===== src/rtl/spike_record_tx.sv =====
// spike_record_tx
// Captures per-unit detector results, queues spike-flagged results as
// timestamped records and streams each record to the host as two bytes:
// a header {4'hA, unit, event} followed by the 8-bit row timestamp.

module spike_record_tx #(
    parameter int NUM_UNITS  = 2,
    parameter int FIFO_DEPTH = 4
) (
    input  logic       i_clk,
    input  logic       i_rst_n,
    input  logic       i_ena,
    input  logic       i_res_valid,
    input  logic [1:0] i_res_unit,
    input  logic       i_res_spike,
    input  logic [1:0] i_res_event,
    output logic [7:0] o_tx_byte,
    output logic       o_tx_valid,
    input  logic       i_tx_ready,
    output logic       o_overflow,
    input  logic       i_ovf_clear,
    output logic [4:0] o_fifo_level
);

    localparam int         AW      = (FIFO_DEPTH > 1) ? $clog2(FIFO_DEPTH) : 1;
    localparam logic [4:0] DEPTH_L = 5'(FIFO_DEPTH);
    localparam logic [2:0] NUM_L   = 3'(NUM_UNITS);
    localparam logic [2:0] LAST_L  = 3'(NUM_UNITS - 1);

    typedef enum logic [1:0] {
        ST_IDLE,
        ST_HDR,
        ST_TS
    } state_t;

    typedef struct packed {
        logic [1:0] unit;
        logic [1:0] evt;
        logic [7:0] ts;
    } record_t;

    // Registers
    state_t          r_state;
    record_t         r_hold;
    logic [7:0]      r_tx_byte;
    logic            r_tx_valid;
    logic            r_overflow;
    logic [4:0]      r_level;
    logic [7:0]      r_ts;
    logic [AW-1:0]   r_wr_ptr;
    logic [AW-1:0]   r_rd_ptr;
    record_t         r_mem [FIFO_DEPTH];

    // Combinational helpers
    logic            w_unit_ok;
    logic            w_accept;
    logic            w_row_end;
    logic            w_push_req;
    logic            w_empty;
    logic            w_full;
    logic            w_xfer;
    logic            w_pop;
    logic            w_do_push;
    logic            w_drop;
    state_t          w_next_state;
    record_t         w_head;
    record_t         w_next_hold;
    record_t         w_new_rec;

    // Result qualification: out-of-range unit ids are ignored entirely, and
    // the last unit of a row closes the row and advances the timestamp.
    assign w_unit_ok  = ({1'b0, i_res_unit} < NUM_L);
    assign w_accept   = i_ena & i_res_valid & w_unit_ok;
    assign w_row_end  = w_accept & ({1'b0, i_res_unit} == LAST_L);
    assign w_push_req = w_accept & i_res_spike;

    assign w_empty    = (r_level == 5'd0);
    assign w_full     = (r_level == DEPTH_L);
    assign w_xfer     = i_ena & r_tx_valid & i_tx_ready;

    assign w_head     = r_mem[r_rd_ptr];
    assign w_new_rec  = '{unit: i_res_unit, evt: i_res_event, ts: r_ts};

    // A push into a full FIFO is still accepted when a pop frees the head
    // slot at the same edge; otherwise the record is dropped.
    assign w_do_push  = w_push_req & (~w_full | w_pop);
    assign w_drop     = w_push_req & w_full & ~w_pop;

    assign w_next_hold = w_pop ? w_head : r_hold;

    // Next-state and pop decision; with ena low nothing moves.
    always_comb begin
        w_next_state = r_state;
        w_pop        = 1'b0;
        if (i_ena) begin
            case (r_state)
                ST_IDLE: begin
                    if (!w_empty) begin
                        w_pop        = 1'b1;
                        w_next_state = ST_HDR;
                    end
                end
                ST_HDR: begin
                    if (w_xfer) begin
                        w_next_state = ST_TS;
                    end
                end
                ST_TS: begin
                    if (w_xfer) begin
                        if (!w_empty) begin
                            w_pop        = 1'b1;
                            w_next_state = ST_HDR;
                        end else begin
                            w_next_state = ST_IDLE;
                        end
                    end
                end
                default: begin
                    w_next_state = ST_IDLE;
                end
            endcase
        end
    end

    // State, holding record and registered byte outputs; the byte is
    // precomputed from the next state so outputs never depend on inputs.
    always_ff @(posedge i_clk or negedge i_rst_n) begin
        if (!i_rst_n) begin
            r_state    <= ST_IDLE;
            r_hold     <= '0;
            r_tx_byte  <= 8'h00;
            r_tx_valid <= 1'b0;
        end else begin
            r_tx_valid <= i_ena && (w_next_state != ST_IDLE);
            if (i_ena) begin
                r_state <= w_next_state;
                r_hold  <= w_next_hold;
                case (w_next_state)
                    ST_HDR:  r_tx_byte <= {4'hA, w_next_hold.unit, w_next_hold.evt};
                    ST_TS:   r_tx_byte <= w_next_hold.ts;
                    default: r_tx_byte <= r_tx_byte;
                endcase
            end
        end
    end

    // Record storage; the head is read before a same-edge write lands.
    always_ff @(posedge i_clk) begin
        if (w_do_push) begin
            r_mem[r_wr_ptr] <= w_new_rec;
        end
    end

    // FIFO pointers and occupancy; the record in the holding register is
    // no longer counted.
    always_ff @(posedge i_clk or negedge i_rst_n) begin
        if (!i_rst_n) begin
            r_wr_ptr <= '0;
            r_rd_ptr <= '0;
            r_level  <= 5'd0;
        end else begin
            if (w_do_push) begin
                r_wr_ptr <= r_wr_ptr + AW'(1);
            end
            if (w_pop) begin
                r_rd_ptr <= r_rd_ptr + AW'(1);
            end
            case ({w_do_push, w_pop})
                2'b10:   r_level <= r_level + 5'd1;
                2'b01:   r_level <= r_level - 5'd1;
                default: r_level <= r_level;
            endcase
        end
    end

    // Row timestamp, advanced once per completed sample row, wraps at 255.
    always_ff @(posedge i_clk or negedge i_rst_n) begin
        if (!i_rst_n) begin
            r_ts <= 8'h00;
        end else if (w_row_end) begin
            r_ts <= r_ts + 8'd1;
        end
    end

    // Sticky overflow flag; a drop at the same edge as a clear wins.
    always_ff @(posedge i_clk or negedge i_rst_n) begin
        if (!i_rst_n) begin
            r_overflow <= 1'b0;
        end else if (w_drop) begin
            r_overflow <= 1'b1;
        end else if (i_ena && i_ovf_clear) begin
            r_overflow <= 1'b0;
        end
    end

    assign o_tx_byte    = r_tx_byte;
    assign o_tx_valid   = r_tx_valid;
    assign o_overflow   = r_overflow;
    assign o_fifo_level = r_level;

endmodule


===== config.mk =====
export PLATFORM = asap7
export DESIGN_NAME = spike_record_tx
export DESIGN_NICKNAME = d
export VERILOG_FILES = /design/src/rtl/spike_record_tx.sv
export SDC_FILE = /design/constraint.sdc
export NUM_CORES = 1
export LEC_CHECK = 0
export BUFFER_PORTS_ARGS = -buffer_cell BUFx2_ASAP7_75t_R
export CAP_MARGIN = 10
export CORE_ASPECT_RATIO = 1.1
export CORE_UTILIZATION = 56
export CORNER = WC
export DETAILED_ROUTE_END_ITERATION = 8
export GPL_ROUTABILITY_DRIVEN = 0
export PLACE_DENSITY = 0.76
export SYNTH_ARGS = -nofsm -noshare
export SYNTH_HDL_FRONTEND = slang
export SYNTH_SLANG_ARGS = --single-unit
export TNS_END_PERCENT = 20

===== constraint.sdc =====
# times in ps, capacitances in fF
create_clock -name i_clk -period 2020 [get_ports i_clk]
set_clock_uncertainty 10 [all_clocks]
set_input_delay 404 -clock i_clk [delete_from_list [all_inputs] [get_ports i_clk]]
set_output_delay 404 -clock i_clk [all_outputs]
set_load 5 [all_outputs]

Word-level counts from Yosys, hierarchy flattened
Memory sizes are Yosys's and may differ from the RTL's.
Index checks and enable logic that the tools add are counted.
- output and inout bits: 15
- memories: 1
- bits in writable memories: 48
- input port bits: 11
- bits in registers: 41
- memory list (name ; depth ; bits a word ; read ports ; clocked after Yosys merged registers in ; write ports ; line ; text):
    r_mem ; 4 ; 12 ; 1 ; 0 ; 1 ; 52 ; record_t r_mem [FIFO_DEPTH];
- add/subtract/negate cells: 5
- $lt $le $gt $ge: 1
- reductions and logical operators: 9
- equality and inequality tests: 8
- bitwise gates (word level): 12
- muxes and demuxes: 17
- operator list (cell ; count):
    $pmux W8 S2 ; 1
    $mux W12 ; 1
    $pmux W5 S2 ; 1
    $and A1 B1 Y1 ; 9
    $add A8 B1 Y8 const B ; 1
    $eq A2 B1 Y1 const B ; 4
    $mux W1 ; 8
    $mux W2 ; 4
    $reduce_bool A2 Y1 ; 4
    $eq A2 B2 Y1 const B ; 3
    $pmux W2 S3 ; 1
    $add A5 B1 Y5 const B ; 1
    $eq A5 B3 Y1 const B ; 1
    $logic_not A5 Y1 ; 1
    $sub A5 B1 Y5 const B ; 1
    $add A2 B1 Y2 const B ; 2
    $logic_and A1 B1 Y1 ; 2
    $logic_not A2 Y1 ; 1
    $lt A2 B2 Y1 const B ; 1
    $not A1 Y1 ; 2
    $pmux W1 S2 ; 1
    $reduce_and A2 Y1 ; 1
    $or A1 B1 Y1 ; 1

Longest topological paths before layout
Gate-level depths: netlist of run 1.
- depth after elaboration: 9
- gate-level depth with buffers: 13
- gate-level depth less buffers: 11

Least setup slack after synthesis of run 1
OpenSTA, ideal clock, no wires.
- path type: input to register
- start point: input i_ena
- end point: register r_level[3] (netlist: o_fifo_level[3])
- path slack: 1061.0 ps
- arrival time: 914.2 ps
- buffers on the path: 2
- library setup time: 34.8 ps
- required time: 1975.2 ps
- stages: 13
- cells stage by stage: BUFx6f -> NAND2x1 -> INVx1 -> AND3x2 -> BUFx3 -> AND2x2 -> FAx1 -> INVx1 -> FAx1 -> INVx1 -> OR5x1 -> OA31x2 -> XNOR2x2
- word-level cells in the longest chain between the ends: 9
- elaborated cells between the ends (all ways): 14
- RTL lines (what ; line ; text):
    start, declared ; 12 ; input logic i_ena,
    $and A1 B1 Y1 (2 in a row) ; 79 ; assign w_xfer = i_ena & r_tx_valid & i_tx_ready;
    $mux W1 ; 109 ; if (w_xfer) begin
    $pmux W1 S2 ; 96 ; case (r_state)
    $mux W1 ; 95 ; if (i_ena) begin
    $or A1 B1 Y1 ; 86 ; assign w_do_push = w_push_req & (~w_full | w_pop);
    $and A1 B1 Y1 ; 86 ;
    $eq A2 B1 Y1 or $eq A2 B2 Y1 (tied branches) ; 168 ; case ({w_do_push, w_pop})
    $pmux W5 S2 or $reduce_bool A2 Y1 (tied branches) ; -- ;
    end signal, assigned ; 169 ; 2'b10: r_level <= r_level + 5'd1;
    end signal, assigned ; 170 ; 2'b01: r_level <= r_level - 5'd1;
    end signal, assigned ; 171 ; default: r_level <= r_level;
    end, declared ; 48 ; logic [4:0] r_level;
Parallel ways exist; a longest one is shown, timed or not.
A chain may end at the register's enable or synchronous reset.

Worst setup path after layout of run 1
Ends and elaborated chain as after synthesis.

==> key figures, run 1 <==
Detailed routing
  • DRC violations left: 0
  • Vias: around 4500
  • DR WL/cell: ~2 microns
  • Iter 0 DRT Violations: 160
  • Pre-antenna DRT Iters: 4
  • Remaining antenna violation count: 0
  • Routed wire length: approximately 1.2 mm
  • Vias/cell: 7.47

Floorplanning
  • Initial core utilization: 57.2%
  • Die Y: 13.2 microns
  • I/O Pins: 26
  • Full die area: 162 sq um
  • Num rows: ~40
  • Core Area: roughly 110 sq um
  • Chip Width: around 12 microns

Synthesis
  • Asr flop ratio synth: around 46%
  • Synth Flop Type: DFFHQNx1
  • Synthesized flop and latch total: 89
  • Syn Area/Cell: ~0.14 sq um
  • Netlist cell types: 37
  • Yosys top cell by area: DFFASRHQNx1
  • Post-Syn Instances: approximately 470
  • Synth cell count leaders: 89 x INVx1, 49 x OA21x2, 48 x DFFHQNx1
  • Synth warn: 1
  • Mapped cell area: 64.3 sq um
  • Area contributors post-synth: DFFASRHQNx1 24%, DFFHQNx1 22%, OR5x1 8.5%
  • Sequential fraction of the synthesis area: 46.0%
  • Synth top area share: 24.2%
  • Most frequent cell after synthesis: INVx1

Critical path
  • Kind of cell adding the most delay to the critical path: simple AND/OR/NAND/NOR gates
  • Critical path data arrival time: a little over 1000 ps
  • Critical Path Fanout Max: 16
  • Crit. End Element: flop
  • Startpoint types: input pin
  • CP required: about 2100 ps
  • CP Buf/Inv Count: 4
  • Crit-path most repeated cell: INVx1
  • CP Class: input pin to flop
  • Slowest CP cell: NAND2x1
  • Crit path largest cell delay: 82 ps
  • Crit path cell chain: BUFx2, NAND2x1, INVx1, AND3x2, AND2x2, FAx1, INVx1, FAx1, INVx1, OR5x1, OA31x2, XNOR2x2

Power
  • Max rail drop VDD: between 1 and 1.5 mV
  • PD cells: ~2600 nW/um^2
  • Lkg Pwr: 649 nW

Cells and area
  • Syn-to-layout area delta: 8.23%
  • Share of post-route cells with drive strength above 1: 28.8%
  • Fillers: slightly below 600
  • Area of the multi-input gates: roughly 28 sq um
  • Final #Nets: approximately 530
  • Sequential Area: about 30 sq um
  • Antenna cells: 0

Clock network
  • Htree depth: 3
  • Clk sink count: 89
  • Number of setup buffers added after CTS: 0
  • Post_cts resized: 0
  • Clock buffer depth: 2
  • TritonCTS clock tree: done
  • Clk Latency, worst-skew pair: 95 ps
  • Hold_buf cts: 0
  • CTS Buf Count: 9
  • Reg clk slew, reported paths: a little over 40 ps
  • CTS root buf: BUFx4

Timing
  • Hold Slack: slightly above 70 ps
  • Min Tclk post-route: around 960 ps
  • Slew margin rel.: 20.8%
  • Final setup fails: 0
  • Final period util: 47.3%
  • Worst Tran Pin Value: ~250 ps
  • Max-slew violation count: 0
  • Total Negative Setup Slacks: 0 ps
  • RSZ-0062 raised after global routing: no
  • Peak Freq: about 1000 MHz
  • Final hold vios: 0

Global routing
  • M2 Usage GRT: a little under a quarter
  • Largest net degree at the start of global routing: 40
  • Gr busiest metal: M2
  • M3 Use GR: approximately 18%
  • Vias in the first global route: between 3000 and 4000
  • Overflow after GRT: 0
  • Global Route M4 Usage: 1.85%
  • First-pass GRT wire length: roughly 1.9 mm
  • Overall global routing resource usage: between 9 and 10%

Job
  • Maxcap violations: 0

Worst hold path
  • Min-Delay Path Class: flop to flop

Place
  • Port bufs: 25
  • DP HPWL: between 800 and 900 microns

Run status
  • Outcome: finished clean
## metal layers
| layer | share of wire (%) | vias up | routed length [microns] |
|---|---|---|---|
| M7 | 0 | - | 0 |
| M6 | 0.25 | 0 | 3 |
| M5 | 2.3 | 3 | 27 |
| M4 | 8.6 | 26 | 102 |
| M3 | 49 | 278 | 583 |
| M2 | 40 | 2480 | 470 |
| M1 | - | 1686 | - |
## worst paths after layout
path	slack, ps	cells past startpoint	startpoint	endpoint
max in group asynchronous	1533	2	i_rst_n	o_tx_byte[7]
min reg2reg	71	1	r_mem[0][1]	r_mem[0][1]
min	71	1	r_mem[0][1]	r_mem[0][1]
min in group asynchronous	304	1	i_rst_n	r_ts[4]
max reg2reg	1281	11	r_state[0]	o_fifo_level[3]
max	1064	12	i_ena	o_fifo_level[3]
## cell type report
| type | count | area share [%] |
|---|---|---|
| clock inverter | 4 | 0.461 |
| inverter | 92 | 5.89 |
| clock buffer | 12 | 1.93 |
| timing repair buffer | 31 | 3.25 |
| tap | 82 | 3.44 |
| multi-input combinational | 248 | 40.0 |
| tie | 41 | 2.58 |
| sequential | 89 | 42.5 |
## where the power goes
group / switching, mW / internal (mW) / total [mW]
logic: 0.0390 / 0.0354 / 0.0748
registers: 0.0115 / 0.0712 / 0.0830
clock network: 0.0137 / 0.00998 / 0.0237
## registers in the layout (all words and copies together) (netlist names)
signal	count
r_mem	48
o_tx_valid	1
o_overflow	1
r_ts	8
r_wr_ptr	2
o_tx_byte	8
r_state	2
r_hold	12
r_rd_ptr	2
o_fifo_level	5
## cell families after synthesis
group | Yosys count | share of synthesized area, %
fa+ha+maj | 2 | 0.635
xor+xnor | 13 | 3.29
buf+inv | 128 | 10.7
simple gates | 125 | 20.4
other cells | 1 | 0.0680
flops | 89 | 46.0
compound gates | 108 | 19.0
## worst reg2reg max path: stages (launching register included)
cell         delay (ps)
DFFASRHQNx1         124
NAND2x1              97
INVx1                57
AND3x2               72
AND2x2               56
FAx1                 50
INVx1                33
FAx1                 35
INVx1                28
OR5x1                62
OA31x2               46
XNOR2x2              43
## per-stage QoR
step	instances	util [%]	area (sq um)	setup slack (ps)	total power [mW]
after floorplan	506	-	66.0	1061	0.150
after global placement	583	60.4	67.9	984	0.158
after detailed placement	583	60.4	67.9	969	0.159
after CTS	599	61.9	69.6	1069	0.181
after global routing	599	61.9	69.6	1042	0.188
final	599	61.9	69.6	1064	0.181
## layout by cell type (no fill, tap or decap), types with 9 or more instances in the layout
cell / instances
NAND2x1: 31
OA211x2: 24
BUFx4: 9
BUFx2: 32
DFFASRHQNx1: 41
OA21x2: 49
XNOR2x2: 11
INVx1: 89
AOI21x1: 10
DFFHQNx1: 48
TIEHIx1: 41
AND5x1: 12
OR5x1: 47
Power figures use the tool's default switching activity.
==> run 2, diff against run 1 <==
--- a/config.mk
+++ b/config.mk
@@ -8,11 +8,11 @@
 export BUFFER_PORTS_ARGS = -buffer_cell BUFx2_ASAP7_75t_R
 export CAP_MARGIN = 10
 export CORE_ASPECT_RATIO = 1.1
-export CORE_UTILIZATION = 56
+export CORE_UTILIZATION = 55
 export CORNER = WC
 export DETAILED_ROUTE_END_ITERATION = 8
 export GPL_ROUTABILITY_DRIVEN = 0
-export PLACE_DENSITY = 0.76
+export PLACE_DENSITY = 0.78
 export SYNTH_ARGS = -nofsm -noshare
 export SYNTH_HDL_FRONTEND = slang
 export SYNTH_SLANG_ARGS = --single-unit
==> constraint.sdc (replaced) <==
# times in ps, capacitances in fF
create_clock -name i_clk -period 850 [get_ports i_clk]
set_clock_uncertainty 10 [all_clocks]
set_input_delay 170 -clock i_clk [delete_from_list [all_inputs] [get_ports i_clk]]
set_output_delay 170 -clock i_clk [all_outputs]
set_load 5 [all_outputs]
==> run 2 against run 1 <==
  * Sequential share of layout area fell by 0.33 points
  * Largest power group unchanged
  * Critical path type is now flop to flop
  * Clock power rose to 2.9 times the previous value
  * Global-route usage rose by 0.16 points
==> key figures, run 2 (synthesized netlist as in run 1, its figures left out) <==
Critical path
  • Crit. End Element: flop (unchanged)
  • Startpoint types: flop (was input pin)
  • Critical Path Fanout Max: 18 (was 16)
  • Critical path data arrival time: 764 ps (was 1011 ps)
  • CP required: 907 ps (was 2075 ps)
  • Setup slack, reg-to-reg: 142 ps (was 1281 ps)
  • CP Class: flop to flop (was input pin to flop)

Cells and area
  • Syn-to-layout area delta: 9.07% (was 8.23%)
  • Largest register FFs: 48 (unchanged)
  • Most common cell after layout, fill and taps aside: INVx1 (unchanged)
  • Most frequent cells in the layout: 89 x INVx1, 49 x OA21x2, 48 x DFFHQNx1 (unchanged)
  • Biggest register: r_mem (unchanged)
  • Largest registers: r_mem x48, r_hold x12 (unchanged)
  • Share of post-route cells with drive strength above 1: 29.0% (was 28.8%)
  • Post-route cell area: 70.1 sq um (was 69.6 sq um)
  • Final #Nets: 526 (was 525)
  • Antenna cells: 0 (unchanged)

Clock network
  • Htree depth: 3 (unchanged)
  • Post_cts resized: 0 (unchanged)
  • CTS Buf Count: 9 (unchanged)
  • Hold_buf cts: 0 (unchanged)
  • Clk sink count: 89 (unchanged)
  • Reg clk slew, reported paths: 43 ps (was 41 ps)
  • Number of setup buffers added after CTS: 0 (unchanged)
  • TritonCTS clock tree: done (unchanged)
  • Clock buffer depth: 2 (unchanged)
  • CTS root buf: BUFx4 (unchanged)
  • Clk Latency, worst-skew pair: 95 ps (about the same)

Job
  • Maxcap violations: 0 (unchanged)

Global routing
  • First-pass GRT wire length: 1.96 mm (was 1.94 mm)
  • Overflow after GRT: 0 (unchanged)
  • Largest net degree at the start of global routing: 37 (was 40)
  • Overall global routing resource usage: 9.34% (was 9.17%)
  • Vias in the first global route: 3951 (was 3903)

Place
  • Pre-CTS WS: 111 ps (was 969 ps)
  • Post-DP Area: 68.0 sq um (was 67.9 sq um)
  • Port bufs: 25 (unchanged)
  • DP HPWL: 812 microns (was 819 microns)

Floorplanning
  • Chip Width: 12.3 microns (was 12.2 microns)
  • Core Area: 114 sq um (was 112 sq um)
  • Initial core utilization: 56.6% (was 57.2%)
  • Full die area: 164 sq um (was 162 sq um)
  • Num rows: 41 (unchanged)
  • Die Y: 13.3 microns (was 13.2 microns)
  • I/O Pins: 26 (unchanged)

Timing
  • Final hold vios: 0 (unchanged)
  • Peak Freq: around 1400 MHz
  • Worst Tran Pin Value: 235 ps (was 253 ps)
  • Max-slew violation count: 0 (unchanged)
  • Final period util: roughly 83%
  • RSZ-0062 raised after global routing: no (unchanged)
  • Total Negative Setup Slacks: 0 ps (unchanged)
  • Slew margin rel.: 26.6% (was 20.8%)
  • Min Tclk post-route: 708 ps
  • PnR worst setup slack: 142 ps (was 1064 ps)
  • Final setup fails: 0 (unchanged)

Worst hold path
  • Min-Delay Path Class: input pin to async pin (was flop to flop)

Power
  • PD cells: 6310 nW/um^2 (was 2610 nW/um^2)
  • Clock power frac: 15.3% (was 13.1%)
  • Net Sw Power: 0.154 mW (was 0.0642 mW)
  • Max rail drop VDD: 2.74 mV (was 1.04 mV)
  • Register share of total power: 44.9% (was 45.7%)
  • Lkg Pwr: 662 nW (was 649 nW)
  • Sw Ratio: 34.9% (was 35.4%)
  • Internal power: 0.287 mW (was 0.117 mW)
  • Logic pwr share: 39.8% (was 41.2%)

Detailed routing
  • DR WL/cell: 2.05 microns (was 1.98 microns)
  • Pre-antenna DRT Iters: 3 (was 4)
  • Remaining antenna violation count: 0 (unchanged)
  • Vias: 4464 (was 4473)
  • Routed wire length: 1.23 mm (was 1.19 mm)
  • Iter 0 DRT Violations: 123 (was 160)
  • DRC violations left: 0 (unchanged)
  • Vias/cell: 7.44 (was 7.47)

Run status
  • Outcome: finished clean (unchanged)
run 2: path summary, 6_finish.rpt:
| kind | endpoint | depth (start not counted) | startpoint |
|---|---|---|---|
| max in group asynchronous | o_tx_valid | 2 | i_rst_n |
| setup reg to reg | o_fifo_level[3] | 11 | o_fifo_level[2] |
| hold / removal | r_wr_ptr[1] | 1 | i_rst_n |
| hold reg to reg | r_mem[0][3] | 1 | r_mem[0][3] |
| min in group i_clk | r_mem[0][3] | 1 | r_mem[0][3] |
| setup / recovery | o_fifo_level[3] | 11 | o_fifo_level[2] |
run 2: power by group through the flow:
stage | logic, mW | registers (mW) | clock network (mW)
6_report | 0.176 | 0.199 | 0.0677
5_1_grt | 0.184 | 0.201 | 0.0713
4_1_cts | 0.175 | 0.199 | 0.0680
3_5_place_dp | 0.174 | 0.203 | 0
3_3_place_gp | 0.172 | 0.202 | 0
2_1_floorplan | 0.160 | 0.195 | 0
run 2: worst max-delay path, stage by stage, from the launching register on:
cell and delay, ps:
DFFASRHQNx1 115, AND5x2 114, INVx1 26, AND3x2 60, AND2x2 56, FAx1 49, INVx1 33, FAx1 36
INVx1 27, OR5x1 61, OA31x2 45, XNOR2x2 43
run 2: final cells by class:
type                            count  area, sq um
Multi-Input combinational cell    248         27.8
Clock buffer                       12         1.76
Inverter                           92         4.10
Tap cell                           82         2.39
Tie cell                           41         1.79
Timing Repair Buffer               32         2.35
Fill cell                         572         43.5
Clock inverter                      4        0.350
Sequential cell                    89         29.5
run 2: metrics by stage:
stage | total power [mW] | hold slack, ps | instances | util (%)
after global placement | 0.374 | 69.6 | 584 | 59.9
after global routing | 0.457 | 65.8 | 600 | 61.7
final | 0.442 | 69.6 | 600 | 61.7
after CTS | 0.442 | 68.8 | 600 | 61.7
after floorplan | 0.355 | 67.2 | 506 | -
after detailed placement | 0.377 | 70.3 | 584 | 59.9
run 2: per-layer routing:
metal	vias to the layer above	track usage, %	wire (microns)
M2	2418	22.5	449
M3	331	17.8	591
M7	-	0	0
M6	0	0	0
M1	1687	-	-
M4	28	2.92	162
M5	0	2.80	26
==> run 3, diff against run 2 <==
--- a/config.mk
+++ b/config.mk
@@ -5,6 +5,7 @@
 export SDC_FILE = /design/constraint.sdc
 export NUM_CORES = 1
 export LEC_CHECK = 0
+export ABC_AREA = 1
 export BUFFER_PORTS_ARGS = -buffer_cell BUFx2_ASAP7_75t_R
 export CAP_MARGIN = 10
 export CORE_ASPECT_RATIO = 1.1
==> constraint.sdc (replaced) <==
# times in ps, capacitances in fF
create_clock -name i_clk -period 600 [get_ports i_clk]
set_clock_uncertainty 10 [all_clocks]
set_input_delay 120 -clock i_clk [delete_from_list [all_inputs] [get_ports i_clk]]
set_output_delay 120 -clock i_clk [all_outputs]
set_load 5 [all_outputs]
==> run 3 against run 2 <==
  * Synthesized cell count rose by 1.3%
  * Die area rose by 2.0%
  * Global-route usage fell by 1.3 points
  * Final cell count rose by 5.2%
  * Via count fell by 11%
  * Register-to-register slack got worse by 68 ps
  * Critical path depth rose by 1
  * Routed wire length fell by 16%
  * Sequential power rose by 43%
  * Combinational power rose by 88%
  * Worst setup slack got worse by 68 ps
  * Power rose by 55%
  * Critical path type unchanged
==> key figures, run 3 <==
Place
  • Port bufs: 25 (unchanged)
  • Pre-CTS WS: 30.1 ps (was 111 ps)
  • DP HPWL: 747 microns (was 812 microns)

Global routing
  • Vias in the first global route: 3780 (was 3951)
  • Overall global routing resource usage: 8.03% (was 9.34%)
  • Largest net degree at the start of global routing: 34 (was 37)
  • Overflow after GRT: 0 (unchanged)
  • First-pass GRT wire length: 1.75 mm (was 1.96 mm)

Synthesis
  • Synth top area share: 23.6% (was 24.2%)
  • Synthesized flop and latch total: 89 (unchanged)
  • Synth Flop Type: DFFHQNx1 (unchanged)
  • Yosys top cell by area: DFFASRHQNx1 (unchanged)
  • Sequential fraction of the synthesis area: 44.9% (was 46.0%)
  • Most frequent cell after synthesis: NAND2x1 (was INVx1)
  • XOR/XNOR share of the synthesized area: 2.95% (was 3.29%)
  • Mapped cell area: 65.8 sq um (was 64.3 sq um)
  • Netlist cell types: 31 (was 37)
  • Post-synthesis compound-gate area fraction: 21.8% (was 19.0%)
  • Syn Area/Cell: 0.139 sq um (was 0.138 sq um)
  • Adder-Cell Fraction of Synth Area: 0.620% (was 0.635%)
  • Post-Syn Instances: 472 (was 466)
  • Simple-gate area share of the yosys netlist: 22.2% (was 20.4%)
  • Synth cell count leaders: 62 x NAND2x1, 52 x INVx1, 48 x DFFHQNx1 (was 89 x INVx1, 49 x OA21x2, 48 x DFFHQNx1)
  • Asr flop ratio synth: 46.1% (unchanged)
  • Area contributors post-synth: DFFASRHQNx1 24%, DFFHQNx1 21%, NAND2x1 8.2% (was DFFASRHQNx1 24%, DFFHQNx1 22%, OR5x1 8.5%)
  • Synth warn: 1 (unchanged)
  • Main combinational cell family by area after synthesis: simple AND/OR/NAND/NOR gates (unchanged)

Clock network
  • Clock buffer depth: 2 (unchanged)
  • Clk Latency, worst-skew pair: 95 ps (about the same)
  • Hold_buf cts: 0 (unchanged)
  • Number of setup buffers added after CTS: 0 (unchanged)
  • Htree depth: 3 (unchanged)
  • TritonCTS clock tree: done (unchanged)
  • CTS root buf: BUFx4 (unchanged)
  • CTS Buf Count: 9 (unchanged)
  • Reg clk slew, reported paths: 39 ps (was 43 ps)
  • Clk sink count: 89 (unchanged)
  • Post_cts resized: 0 (unchanged)

Timing
  • Min Tclk post-route: 526 ps (was 708 ps)
  • Final period util: 87.7% (was 83.3%)
  • Total Negative Setup Slacks: 0 ps (unchanged)
  • Hold Slack: 45.4 ps (was 69.6 ps)
  • Peak Freq: 1900 MHz (was 1410 MHz)
  • PnR worst setup slack: 73.9 ps (was 142 ps)
  • Final setup fails: 0 (unchanged)
  • Max-slew violation count: 0 (unchanged)
  • Worst Tran Pin Value: 227 ps (was 235 ps)
  • Slew margin rel.: 29.0% (was 26.6%)
  • RSZ-0062 raised after global routing: no (unchanged)
  • Final hold vios: 0 (unchanged)

Detailed routing
  • Remaining antenna violation count: 0 (unchanged)
  • Routed wire length: 1.03 mm (was 1.23 mm)
  • DRC violations left: 0 (unchanged)
  • Detail Route M3 WL: 521 microns (was 591 microns)
  • Pre-antenna DRT Iters: 4 (was 3)
  • Vias/cell: 6.28 (was 7.44)
  • Iter 0 DRT Violations: 100 (was 123)
  • M2 WL: 406 microns (was 449 microns)
  • DR WL/cell: 1.63 microns (was 2.05 microns)
  • M4 Wirelength: 72 microns (was 162 microns)
  • Vias: 3964 (was 4464)

Critical path
  • Critical path data arrival time: 583 ps (was 764 ps)
  • Crit path largest cell delay: 127 ps (was 115 ps)
  • CP Buf/Inv Count: 2 (was 3)
  • Slowest CP cell: DFFASRHQNx1 (unchanged)
  • CP Class: flop to flop (unchanged)
  • Crit path cell chain: NAND2x1, NOR2x1, INVx2, NAND2x2, NOR2x2, FAx1, INVx1, FAx1, XOR2x2, AND2x2, OAI21x1, OAI21x1 (was AND5x2, INVx1, AND3x2, AND2x2, FAx1, INVx1, FAx1, INVx1, OR5x1, OA31x2, XNOR2x2)
  • Startpoint types: flop (unchanged)
  • Critical Path Fanout Max: 4 (was 18)
  • Crit. End Element: flop (unchanged)
  • CP required: 657 ps (was 907 ps)
  • Kind of cell adding the most delay to the critical path: simple AND/OR/NAND/NOR gates (unchanged)
  • CP Launch Point: o_fifo_level[3] (was o_fifo_level[2])
  • R2r startpoint: o_fifo_level[3] (was o_fifo_level[2])

Cells and area
  • Most common cell after layout, fill and taps aside: NAND2x1 (was INVx1)
  • Fillers: 639 (was 572)
  • Sequential Area: 29.5 sq um (unchanged)
  • Share of post-route cells with drive strength above 1: 30.5% (was 29.0%)
  • Largest register FFs: 48 (unchanged)
  • Syn-to-layout area delta: 9.77% (was 9.07%)
  • Biggest register: r_mem (unchanged)
  • Largest registers: r_mem x48, r_hold x12 (unchanged)
  • Area of the multi-input gates: 31.3 sq um (was 27.8 sq um)
  • Final #Nets: 555 (was 526)
  • Most frequent cells in the layout: 62 x NAND2x1, 51 x INVx1, 48 x DFFHQNx1 (was 89 x INVx1, 49 x OA21x2, 48 x DFFHQNx1)
  • Antenna cells: 0 (unchanged)

Floorplanning
  • Full die area: 167 sq um (was 164 sq um)
  • I/O Pins: 26 (unchanged)
  • Num rows: 42 (was 41)
  • Initial core utilization: 56.0% (was 56.6%)
  • Chip Width: 12.4 microns (was 12.3 microns)
  • Die Y: 13.5 microns (was 13.3 microns)
  • Core Area: 118 sq um (was 114 sq um)

Job
  • Maxcap violations: 0 (unchanged)

Power
  • Max rail drop VDD: 5.46 mV (was 2.74 mV)
  • Lkg Pwr: 726 nW (was 662 nW)
  • PD cells: 9490 nW/um^2 (was 6310 nW/um^2)

Worst hold path
  • Min-Delay Path Class: input pin to flop (was input pin to async pin)
  • Hold_sp: i_ovf_clear

Run status
  • Outcome: finished clean (unchanged)
==> run 3: final cells by class <==
class,count,area share (%)
multi-input combinational,302,43.3
sequential,89,40.9
timing repair buffer,41,4.28
inverter,58,3.65
tap,84,3.39
tie,41,2.48
clock buffer,13,1.68
clock inverter,3,0.303
==> run 3: power breakdown <==
part           internal (mW)  total (mW)  switching, mW
Combinational          0.152       0.330          0.177
Sequential             0.240       0.285         0.0440
Clock                 0.0278      0.0716         0.0437
Total                  0.420       0.686          0.265
==> run 3: worst reg2reg max path: stages, from the launching register on <==
cell,delay (ps)
DFFASRHQNx1,127
NAND2x1,44
NOR2x1,34
INVx2,20
NAND2x2,18
NOR2x2,21
FAx1,27
INVx1,39
FAx1,37
XOR2x2,62
AND2x2,31
OAI21x1,16
OAI21x1,14
==> run 3: metrics by stage <==
stage          utilization (%)  power [mW]  cells  cell area, sq um
3_3_place_gp              60.2       0.616    615              70.8
4_1_cts                   61.4       0.689    631              72.2
6_report                  61.4       0.686    631              72.2
5_1_grt                   61.4       0.713    631              72.2
2_1_floorplan                -       0.582    512              67.6
3_5_place_dp              60.2       0.621    615              70.8
==> run 3: final timing paths <==
| check | end | slack, ps | depth (start not counted) |
|---|---|---|---|
| max in group asynchronous | r_hold[0] | 381 | 2 |
| min | o_overflow | 45 | 3 |
| min reg2reg | r_mem[2][11] | 70 | 1 |
| min in group asynchronous | o_overflow | 48 | 1 |
| max | o_fifo_level[3] | 74 | 12 |
| max reg2reg | o_fifo_level[3] | 74 | 12 |
==> run 3: logic make-up after synthesis <==
logic type,after synthesis
xor+xnor,12
simple gates,154
buf+inv,80
fa+ha+maj,2
flops,89
compound gates,134
other cells,1
==> run 3: metal layers <==
metal,share of wire (%),vias up,global-route usage (%)
M1,-,1599,-
M2,39,2177,18.6
M3,51,158,16.1
M4,7.0,30,1.57
M5,3.0,0,2.97
M6,0,0,0
M7,0,-,0
